$ cat src/rtl/rom_fetch_unit.sv
// Fetch stage for the 64x16 microcode ROM: PC, ROM read issue, and a small skid FIFO to the decoder.
// Build option: define ROM_CEN_SKID_EN for a 2-entry FIFO (full-rate under backpressure); default is 1 entry.
module rom_fetch_unit #(
    parameter int ADDR_W = 6,
    parameter int DATA_W = 16
) (
    input  logic              CLK,
    input  logic              RSTN,
    input  logic              run,
    input  logic              jmp_valid,
    input  logic [ADDR_W-1:0] jmp_addr,
    output logic              ROM_CEN,
    output logic [ADDR_W-1:0] ROM_A,
    input  logic [DATA_W-1:0] ROM_Q,
    output logic              instr_valid,
    output logic [DATA_W-1:0] instr,
    output logic [ADDR_W-1:0] instr_pc,
    input  logic              instr_ready
);

`ifdef ROM_CEN_SKID_EN
    localparam logic [1:0] LIMIT = 2'd2;
`else
    localparam logic [1:0] LIMIT = 2'd1;
`endif

    logic [ADDR_W-1:0] pc_r;
    logic              inflight_r;
    logic [ADDR_W-1:0] inflight_pc_r;
    logic [1:0]        occ_r;
    logic [DATA_W-1:0] head_word_r;
    logic [ADDR_W-1:0] head_pc_r;
`ifdef ROM_CEN_SKID_EN
    logic [DATA_W-1:0] tail_word_r;
    logic [ADDR_W-1:0] tail_pc_r;
`endif

    logic              pop_s;
    logic              push_s;
    logic              issue_s;
    logic [1:0]        occ_after_s;
    logic [ADDR_W-1:0] issue_addr_s;

    assign instr_valid = (occ_r != 2'd0);
    assign instr       = head_word_r;
    assign instr_pc    = head_pc_r;

    // Issue decision and ROM request; a jump empties the stage, so it may always issue.
    always_comb begin
        pop_s        = instr_valid & instr_ready;
        push_s       = inflight_r & ~jmp_valid;
        occ_after_s  = 2'd0;
        if (jmp_valid) begin
            occ_after_s = 2'd0;
        end else begin
            occ_after_s = occ_r + {1'b0, inflight_r} - {1'b0, pop_s};
        end
        issue_s      = RSTN & run & (occ_after_s < LIMIT);
        issue_addr_s = jmp_valid ? jmp_addr : pc_r;
        ROM_CEN      = ~issue_s;
        if (issue_s) begin
            ROM_A = issue_addr_s;
        end else begin
            ROM_A = pc_r;
        end
    end

    // Program counter and outstanding-read tracking.
    always_ff @(posedge CLK) begin
        if (!RSTN) begin
            pc_r          <= {ADDR_W{1'b0}};
            inflight_r    <= 1'b0;
            inflight_pc_r <= {ADDR_W{1'b0}};
        end else begin
            inflight_r <= issue_s;
            if (issue_s) begin
                pc_r          <= issue_addr_s + ADDR_W'(1);
                inflight_pc_r <= issue_addr_s;
            end else if (jmp_valid) begin
                pc_r <= jmp_addr;
            end else begin
                pc_r <= pc_r;
            end
        end
    end

    // Skid FIFO; the head keeps its last contents when the FIFO drains or is flushed.
    always_ff @(posedge CLK) begin
        if (!RSTN) begin
            occ_r       <= 2'd0;
            head_word_r <= {DATA_W{1'b0}};
            head_pc_r   <= {ADDR_W{1'b0}};
`ifdef ROM_CEN_SKID_EN
            tail_word_r <= {DATA_W{1'b0}};
            tail_pc_r   <= {ADDR_W{1'b0}};
`endif
        end else if (jmp_valid) begin
            occ_r <= 2'd0;
        end else begin
            occ_r <= occ_after_s;
`ifdef ROM_CEN_SKID_EN
            case ({push_s, pop_s})
                2'b10: begin
                    if (occ_r == 2'd0) begin
                        head_word_r <= ROM_Q;
                        head_pc_r   <= inflight_pc_r;
                    end else begin
                        tail_word_r <= ROM_Q;
                        tail_pc_r   <= inflight_pc_r;
                    end
                end
                2'b01: begin
                    if (occ_r == 2'd2) begin
                        head_word_r <= tail_word_r;
                        head_pc_r   <= tail_pc_r;
                    end
                end
                2'b11: begin
                    if (occ_r == 2'd1) begin
                        head_word_r <= ROM_Q;
                        head_pc_r   <= inflight_pc_r;
                    end else begin
                        head_word_r <= tail_word_r;
                        head_pc_r   <= tail_pc_r;
                        tail_word_r <= ROM_Q;
                        tail_pc_r   <= inflight_pc_r;
                    end
                end
                default: begin
                    head_word_r <= head_word_r;
                    head_pc_r   <= head_pc_r;
                end
            endcase
`else
            if (push_s) begin
                head_word_r <= ROM_Q;
                head_pc_r   <= inflight_pc_r;
            end
`endif
        end
    end

endmodule

$ cat config.mk
export PLATFORM = ihp-sg13g2
export DESIGN_NAME = rom_fetch_unit
export DESIGN_NICKNAME = d
export VERILOG_FILES = /design/src/rtl/rom_fetch_unit.sv
export SDC_FILE = /design/constraint.sdc
export NUM_CORES = 1
export LEC_CHECK = 0
export ABC_AREA = 1
export BUFFER_PORTS_ARGS = -buffer_cell sg13g2_buf_2
export CORE_MARGIN = 17
export CORE_UTILIZATION = 40
export DETAILED_ROUTE_END_ITERATION = 6
export GPL_TIMING_DRIVEN = 0
export PLACE_DENSITY = 0.67
export REMOVE_ABC_BUFFERS = 1
export SYNTH_ARGS = -nofsm -noshare
export SYNTH_HDL_FRONTEND = slang
export SYNTH_SLANG_ARGS = --single-unit
$ cat constraint.sdc
create_clock -name CLK -period 1.21 [get_ports CLK]
set_input_delay 0 -clock CLK [delete_from_list [all_inputs] [get_ports CLK]]
set_output_delay 0 -clock CLK [all_outputs]
set_load 0.01 [all_outputs]
==> flow_summary.yaml, run 1 <==
place:
  post_dp_cell_area_sq_um: 4020
  placed_cells: 313
  gp_congestion: 0.474
  numPortBuffers: 56
  dp_slack_ps: -174
  hpwl_microns: 4810
power:
  max-vdd-ir-drop_mv: 5.82
  p_total_mw: 2.61
  pwr_density_cell_nw_per_um2: 541
  p_leak_nw: 207
floorplan:
  die-width_microns: 124
  die-area_sq_um: 15300
  row_count: 23
  initial_core_util: 0.416
  fp.coreArea_sq_um: 7720
  die_height_microns: 124
  pin_count: 57
  taps: 0
yosys:
  synth_area_leaders: "dfrbpq_1 (57%), a21oi_1 (9.6%), inv_1 (8.0%)"
  synth_seq_cells: 37
  synth_area_sq_um: 3210
  ys_warn_count: 1
  seq_area_frac_synth: 0.565
  yosys.area.top_type: "dfrbpq_1"
  synth_cells: 215
  syn_area_per_cell_sq_um: 14.9
  ys_types: 22
  synth_top_area_frac: 0.565
global_route:
  antenna_found_initial: 0
  grt_max_degree: 9
  first_global_vias: 1678
  grt_overflow: 0
  grt_pass1_wl_microns: 10500
  grt.total_usage: 0.0617
timing:
  skew_ps: 4.12
  fin_ws_ps: -81.7
  finalSetupViolations: 10
  hold_viol: 0
  worst_pin_slew_ps: 195
  hold_slack_ps: 78.7
  fin_crit_sh: 1.07
  max_freq_mhz: 774
  setup_tns_ps: -455
  drv_fanout: 0
  grt_setup_unrepaired: "yes"
  slew_headroom: 0.922
  report.final.slew_viol_count: 0
  layout_min_cycle_time_ps: 1290
final_layout:
  n_antenna_cell: 0
  final_core_util: 0.625
  area_growth_pct: 50.3
  fillers: 430
  stdcell_area_sq_um: 4820
  final_nets: 391
  finalNonFillerCells: 365
  drive_gt1_frac: 0.290
worst_setup_path:
  end_kind: "register"
  r2r_cells: 12
  cp-start-kind: "register"
  path_class: "register to register"
  crit_path_max_fanout: 4
  critical_path_arrival_ps: 1400
  required_ps: 1320
detailed_routing:
  dr.pass1.iters: 4
  num_vias: 1685
  vias_per_cell: 4.62
  drc: 0
  drtIter0Drc: 55
  wl_per_cell_microns: 18.4
  antenna_left: 0
  drt_wl_total_microns: 6720
status:
  status: "complete, but fails checks"
  violations: "negative setup slack"
cts:
  clk_latency_ps: 220
  clockBufferDepth: 2
  cts_num_sinks: 37
  cts_tree: "done"
  cts-htree-levels: 3
  root_buffer: "buf_4"
  cts.clk_slew.worst_paths_ps: 40
  cts_buffers: 9
worst_hold_path:
  hold_depth: 4
  hold_path_class: "primary input to register"
flow_run:
  cap_violations: 0
state kept, by name, indices dropped and copies added, names as in the netlist:
signal         count
inflight_pc_r      6
inflight_r         1
instr             16
instr_pc           6
occ_r              2
pc_r               6
layout by cell type, fill, tap and decap left out, drive strengths merged:
master,instances
nor3,6
o21ai,28
a21o,1
and2,1
nand3,4
nand2,31
nor2b,3
nand2b,1
inv,52
tiehi,37
buf,105
dfrbpq,37
nand4,1
a21oi,34
dlygate4sd3,16
nor2,8
path summary, 6_finish.rpt:
path / startpoint / end / slack, ps
worst max-delay path: occ_r[0]$_SDFF_PP0_ / pc_r[5]$_SDFF_PN0_ / -80
worst min-delay path: RSTN / instr[13]$_SDFFE_PN0P_ / 80
worst max register to register: occ_r[0]$_SDFF_PP0_ / pc_r[5]$_SDFF_PN0_ / -80
worst min register to register: inflight_pc_r[5]$_SDFFE_PN0P_ / instr_pc[5]$_SDFFE_PN0P_ / 290
area by class of cell:
type	count	area [sq um]	share of cell area
flip-flops and latches	37	1820	0.377
repair buffers	112	1200	0.248
multi-input cells	118	1100	0.229
inverters	49	290	0.0602
tie cells	37	269	0.0557
clock buffers	9	131	0.0271
clock inverters	3	16.3	0.00339
cell usage after synthesis:
cell type and instances:
a21o_1 1, a21oi_1 34, and2_1 1, buf_1 8
buf_2 2, dfrbpq_1 37, inv_1 47, inv_2 1
inv_4 1, nand2_1 27, nand2_2 4, nand2b_1 1
nand3_1 4, nand4_1 1, nor2_1 7, nor2_2 1
nor2b_1 1, nor2b_2 2, nor3_1 5, nor3_2 1
o21ai_1 28, tiehi 1
logic make-up after synthesis:
family,count (synthesis),share of synthesized area
flip-flops,37,0.565
AO/OA/AOI/OAI,63,0.179
AND/OR/NAND/NOR,55,0.144
buffers and inverters,59,0.109
other,1,0.00226
worst max-delay path, stage by stage (launching register included):
cell and delay [ps]:
dfrbpq_2 220, inv_4 30, nand2_2 40, nand3_1 80, nand2_1 70, nor2b_2 40, nor2b_2 70, nand3_1 150
nor3_2 160, nand2_2 100, nor2_2 90, nand2_2 50, nor2b_2 90
layer usage:
metal,vias up,routed length [microns],GRT usage
Metal1,965,-,-
Metal3,25,2490,0.0801
Metal5,-,0,0
Metal4,0,121,0
Metal2,695,4100,0.180
report_power, final:
part	total, mW	switching, mW	internal [mW]
Sequential	1.74	0.0193	1.72
Combinational	0.303	0.149	0.154
Clock	0.564	0.284	0.280
timing repair:
item                                   in CTS  in global routing
pin swaps                                   2                  8
setup buffers                              25                  9
resized for setup                          21                 21
endpoints found under the hold margin      16                  0
setup endpoints to repair                  17                 24
hold buffers                               16                  0
No activity file was read; power rests on OpenSTA's default activity.
==> run 2: changes to the inputs <==
--- a/config.mk
+++ b/config.mk
@@ -11,8 +11,8 @@
 export CORE_UTILIZATION = 40
 export DETAILED_ROUTE_END_ITERATION = 6
 export GPL_TIMING_DRIVEN = 0
+export HOLD_SLACK_MARGIN = 0.12
 export PLACE_DENSITY = 0.67
-export REMOVE_ABC_BUFFERS = 1
 export SYNTH_ARGS = -nofsm -noshare
 export SYNTH_HDL_FRONTEND = slang
 export SYNTH_SLANG_ARGS = --single-unit
==> run 2 against run 1 <==
Effect of this change:
- wire length rose by 7.4%
- largest cell class unchanged
- sequential cell count did not move
- sequential share of layout area fell by 2.0 points
- sequential power barely moved
- critical path type unchanged
- the flow still finishes with violations (negative setup slack)
- combinational power rose by 13%
- register-to-register slack got worse by 50 ps
- critical path depth fell by 1
==> flow_summary.yaml, run 2 (same netlist as run 1, synthesis figures left out) <==
status:
  status: "complete, but fails checks"
  violations: "negative setup slack"
global_route:
  first_global_vias: 1828
  grt_max_degree: 9
  grt.total_usage: 0.0677
  antenna_found_initial: 0
  grt_overflow: 0
  grt_pass1_wl_microns: 11400
final_layout:
  layout_commonest_cell: "buf_2"
  finalNonFillerCells: 381
  final_nets: 407
  largest_reg_flops: 16
  area_growth_pct: 58.8
  fillers: 385
  n_antenna_cell: 0
  final-seq-area_sq_um: 1820
  multi_input_area_sq_um: 1140
  layout_common_cells: "buf_2 (65), inv_1 (46), tiehi (37)"
  final_core_util: 0.660
  drive_gt1_frac: 0.310
  stdcell_area_sq_um: 5090
worst_setup_path:
  cpPeakStageDelay_ps: 210
  path_cells: "buf_2, o21ai_1, nand2_1, nand3_1, buf_2, nand3_1, nor3_2, nand2_2, nor2_2, nand2_1, nor2b_1"
  cp-start-kind: "register"
  path_class: "register to register"
  critical_path_arrival_ps: 1450
  required_ps: 1320
  crit_path_max_fanout: 4
  cp_slowest_cell: "dfrbpq_2"
  end_kind: "register"
floorplan:
  die_height_microns: 124
  die-width_microns: 124
  row_count: 23
  pin_count: 57
  die-area_sq_um: 15300
  initial_core_util: 0.416
  fp.coreArea_sq_um: 7720
  taps: 0
cts:
  cts_num_sinks: 37
  cts-htree-levels: 3
  clk_latency_ps: 230
  cts_buffers: 9
  cts_tree: "done"
  cts.clk_slew.worst_paths_ps: 40
  clockBufferDepth: 2
  root_buffer: "buf_4"
detailed_routing:
  drt_wl_total_microns: 7210
  vias_per_cell: 4.71
  num_vias: 1795
  dr.pass1.iters: 4
  wl_per_cell_microns: 18.9
  drtIter0Drc: 107
  antenna_left: 0
  drc: 0
place:
  hpwl_microns: 4910
  numPortBuffers: 55
  post_dp_cell_area_sq_um: 4030
  dp_slack_ps: -264
  placed_cells: 315
  gp_congestion: 0.486
power:
  pwr_density_cell_nw_per_um2: 520
  max-vdd-ir-drop_mv: 6.43
  p_leak_nw: 201
worst_hold_path:
  hold_path_class: "primary input to register"
timing:
  finalSetupViolations: 13
  layout_min_cycle_time_ps: 1340
  drv_fanout: 0
  worst_pin_slew_ps: 241
  setup_tns_ps: -1200
  report.final.slew_viol_count: 0
  fin_ws_ps: -129
  max_freq_mhz: 747
  hold_viol: 0
  grt_setup_unrepaired: "yes"
  skew_ps: 5.67
  slew_headroom: 0.904
  fin_crit_sh: 1.11
flow_run:
  cap_violations: 0
[run 2: cell types whose count changed in the layout (fill, tap and decap cells not counted), sizes merged]
cell         before  now
dlygate4sd3      16   26
buf             105  111
[run 2: per-layer routing]
| layer | GRT usage | vias up | wire length [microns] |
|---|---|---|---|
| Metal5 | 0 | - | 0 |
| Metal4 | 0 | 0 | 196 |
| Metal3 | 0.0900 | 39 | 2700 |
| Metal2 | 0.195 | 757 | 4320 |
| Metal1 | - | 999 | - |
[run 2: path summary, 6_finish.rpt]
| path | from | end | slack (ps) | depth (start not counted) |
|---|---|---|---|---|
| worst max-delay path | occ_r[0]$_SDFF_PP0_ | pc_r[5]$_SDFF_PN0_ | -130 | 11 |
| worst min-delay path | jmp_addr[3] | pc_r[3]$_SDFF_PN0_ | 150 | 7 |
| worst max register to register | occ_r[0]$_SDFF_PP0_ | pc_r[5]$_SDFF_PN0_ | -130 | 11 |
| worst min register to register | inflight_pc_r[0]$_SDFFE_PN0P_ | instr_pc[0]$_SDFFE_PN0P_ | 290 | 2 |
[run 2: repair_timing]
item | CTS | global route
pin swaps | 5 | 13
hold buffers | 26 | 0
setup buffers | 29 | 9
hold endpoints to repair | 23 | 0
resized for setup | 24 | 35
setup endpoints to repair | 14 | 20
[run 2: stage by stage]
stage | power (mW) | hold WS, ps
after floorplan | 1.88 | 99.5
after global placement | 1.98 | 164
after detailed placement | 1.99 | 167
after CTS | 2.64 | 147
after global routing | 2.75 | 175
final | 2.65 | 148
[run 2: power by group]
part | switching [mW] | internal, mW
clock | 0.284 | 0.280
sequential | 0.0190 | 1.73
combinational | 0.161 | 0.180
[run 2: critical path, delay by kind of cell (launching register included)]
family          cells  cell delay [ps]
buf+inv             2              180
simple gates        8              760
compound gates      1               80
flops               1              210
[run 2: cell type report]
class,instances,share of cell area
sequential,37,0.356
timing repair buffer,118,0.257
multi-input combinational,118,0.224
inverter,49,0.0580
tie,37,0.0527
clock buffer,9,0.0256
buffer,10,0.0224
clock inverter,3,0.00321
==> run 3: changes to the inputs <==
--- a/config.mk
+++ b/config.mk
@@ -5,12 +5,11 @@
 export SDC_FILE = /design/constraint.sdc
 export NUM_CORES = 1
 export LEC_CHECK = 0
-export ABC_AREA = 1
+export ABC_AREA = 0
 export BUFFER_PORTS_ARGS = -buffer_cell sg13g2_buf_2
 export CORE_MARGIN = 17
 export CORE_UTILIZATION = 40
 export DETAILED_ROUTE_END_ITERATION = 6
-export GPL_TIMING_DRIVEN = 0
 export HOLD_SLACK_MARGIN = 0.12
 export PLACE_DENSITY = 0.67
 export SYNTH_ARGS = -nofsm -noshare
==> run 3 against run 2 <==
Effect of this change:
- the run now ends clean
- critical path depth shrank 4
- clock power is essentially flat
- first-iteration DRC count shrank 45%
- cell area shrank 9.7%
- combinational power shrank 19%
- final cell count shrank 17%
- register-to-register slack gained 200 ps
- fmax grew 15%
- die area grew 1.6%
- wire length shrank 14%
- power shrank 3.2%
- critical path type is now register to output port
- highest routed layer unchanged
==> flow_summary.yaml, run 3 <==
worst_setup_path:
  path_cells: "nor2b_2, or3_1, a21oi_2, nand2_2, buf_4, mux2_1, buf_2"
  required_ps: 1210
  cp-start-kind: "register"
  cpPeakStageDelay_ps: 200
  cp_slowest_cell: "dfrbpq_2"
  critical_path_arrival_ps: 1170
  path_class: "register to output port"
  crit_path_max_fanout: 5
  end_kind: "output port"
global_route:
  grt_pass1_wl_microns: 9920
  grt.total_usage: 0.0587
  antenna_found_initial: 0
  grt_max_degree: 9
  first_global_vias: 1623
  grt_overflow: 0
yosys:
  ys.flop_type: "dfrbpq_1"
  synth_top_area_frac: 0.553
  syn_area_per_cell_sq_um: 17.8
  synth.most_common_cell: "dfrbpq_1"
  ys_types: 26
  synth_seq_cells: 37
  synth_area_sq_um: 3280
  seq_area_frac_synth: 0.553
  synth_cells: 184
  ys_warn_count: 1
  yosys.area.top_type: "dfrbpq_1"
  synth_area_leaders: "dfrbpq_1 (55%), a21oi_1 (8.8%), nand2b_1 (8.0%)"
  yosys-top-cells-count: "dfrbpq_1 (37), a21oi_1 (32), nand2b_1 (29)"
detailed_routing:
  drc: 0
  antenna_left: 0
  num_vias: 1515
  drt_wl_total_microns: 6180
  wl_per_cell_microns: 19.4
  vias_per_cell: 4.76
  dr.pass1.iters: 4
  drtIter0Drc: 59
floorplan:
  die-area_sq_um: 15500
  taps: 0
  row_count: 23
  pin_count: 57
  die_height_microns: 125
  die-width_microns: 125
  fp.coreArea_sq_um: 7850
  initial_core_util: 0.418
power:
  max-vdd-ir-drop_mv: 4.46
  pwr-share-clk: 0.220
  p_sw_frac: 0.163
  p_comb_frac: 0.107
  p_total_mw: 2.57
  p_switching_mw: 0.417
  p_leak_nw: 220
  seq_power_share: 0.673
  p_int_mw: 2.15
  pwr_density_cell_nw_per_um2: 557
place:
  gp_congestion: 0.487
  placed_cells: 278
  numPortBuffers: 56
  hpwl_microns: 4610
timing:
  slew_headroom: 0.929
  drv_fanout: 0
  worst_pin_slew_ps: 178
  setup_tns_ps: 0
  fin_crit_sh: 0.964
  max_freq_mhz: 857
  finalSetupViolations: 0
  report.final.slew_viol_count: 0
  grt_setup_unrepaired: "yes"
  hold_slack_ps: 130
  layout_min_cycle_time_ps: 1170
  hold_viol: 0
  skew_ps: 3.24
worst_hold_path:
  hold_path_class: "primary input to register"
final_layout:
  largest_reg_flops: 16
  layout_common_cells: "buf_2 (58), tiehi (37), dfrbpq_1 (34)"
  layout_commonest_cell: "buf_2"
  fillers: 465
  area_growth_pct: 40.3
  final_nets: 344
  drive_gt1_frac: 0.252
  n_antenna_cell: 0
  finalNonFillerCells: 318
cts:
  cts_buffers: 9
  root_buffer: "buf_4"
  cts-htree-levels: 3
  clk_latency_ps: 230
  clockBufferDepth: 2
  cts_num_sinks: 37
  cts_tree: "done"
  cts.clk_slew.worst_paths_ps: 40
flow_run:
  cap_violations: 0
status:
  status: "completed"
-- run 3: cell types whose count changed in the layout (fill, tap and decap cells not counted), sizes merged, moves of 2 or more --
cell | before | now
inv | 52 | 6
nand2b | 1 | 29
o21ai | 28 | 0
buf | 111 | 84
mux2 | 0 | 15
dlygate4sd3 | 26 | 22
and2 | 1 | 4
nand2 | 31 | 28
nor2 | 8 | 5
nor3 | 6 | 3
and3 | 0 | 2
nand3 | 4 | 2
or2 | 0 | 2
-- run 3: layout make-up --
cell class,count,area [sq um],area share
multi-input combinational,132,1330,0.289
tie,37,269,0.0583
clock buffer,9,131,0.0284
inverter,3,16.3,0.00355
sequential,37,1820,0.395
clock inverter,3,16.3,0.00355
timing repair buffer,97,1020,0.222
-- run 3: final timing paths --
path	from	to	slack, ps	cells past startpoint
worst max-delay path	occ_r[0]$_SDFF_PP0_	ROM_A[0]	40	7
worst min-delay path	jmp_addr[3]	pc_r[3]$_SDFF_PN0_	130	4
worst min register to register	inflight_pc_r[4]$_SDFFE_PN0P_	instr_pc[4]$_SDFFE_PN0P_	300	2
worst max register to register	occ_r[0]$_SDFF_PP0_	pc_r[4]$_SDFF_PN0_	70	6
-- run 3: routing by layer --
metal,up-vias,routed length [microns],global-route usage
Metal4,0,50,0
Metal3,15,2540,0.0855
Metal5,-,0,0
Metal1,866,-,-
Metal2,634,3580,0.159
-- run 3: cells by family after synthesis --
logic type                count (synthesis)  synth area share
buffers and inverters                    14            0.0415
xor gates and xnor gates                  2           0.00885
muxes                                    15            0.0846
DFF                                      37             0.553
and+or+nand+nor                          80             0.209
other                                     1           0.00221
AOI/OAI and AO/OA                        35             0.101
-- run 3: metrics by stage --
stage / instance area (sq um) / setup WS, ps / utilization
floorplan: 3540 / 228 / -
global placement: 4030 / 133 / 0.513
detailed placement: 4030 / 108 / 0.513
CTS: 4570 / 20.9 / 0.582
global route: 4600 / -62.4 / 0.587
finish: 4600 / 43.4 / 0.587
-- run 3: power by group through the flow --
stage               logic (mW)  clock network, mW  registers [mW]
CTS                      0.274              0.588            1.72
floorplan                0.144                  0            1.74
global route             0.304              0.640            1.73
global placement         0.223                  0            1.74
finish                   0.275              0.564            1.73
detailed placement       0.225                  0            1.74
-- run 3: critical path: cells and delay by family (launching register included) --
kind                   cells  cell delay (ps)
and+or+nand+nor            3              310
DFF                        1              200
buffers and inverters      2              200
muxes                      1              160
AOI/OAI and AO/OA          1               70
-- run 3: repair_timing --
action,in CTS,in global routing
pin swaps,2,2
resized for setup,0,5
setup endpoints to repair,6,10
setup buffers,3,3
endpoints found under the hold margin,29,0
hold buffers,22,0
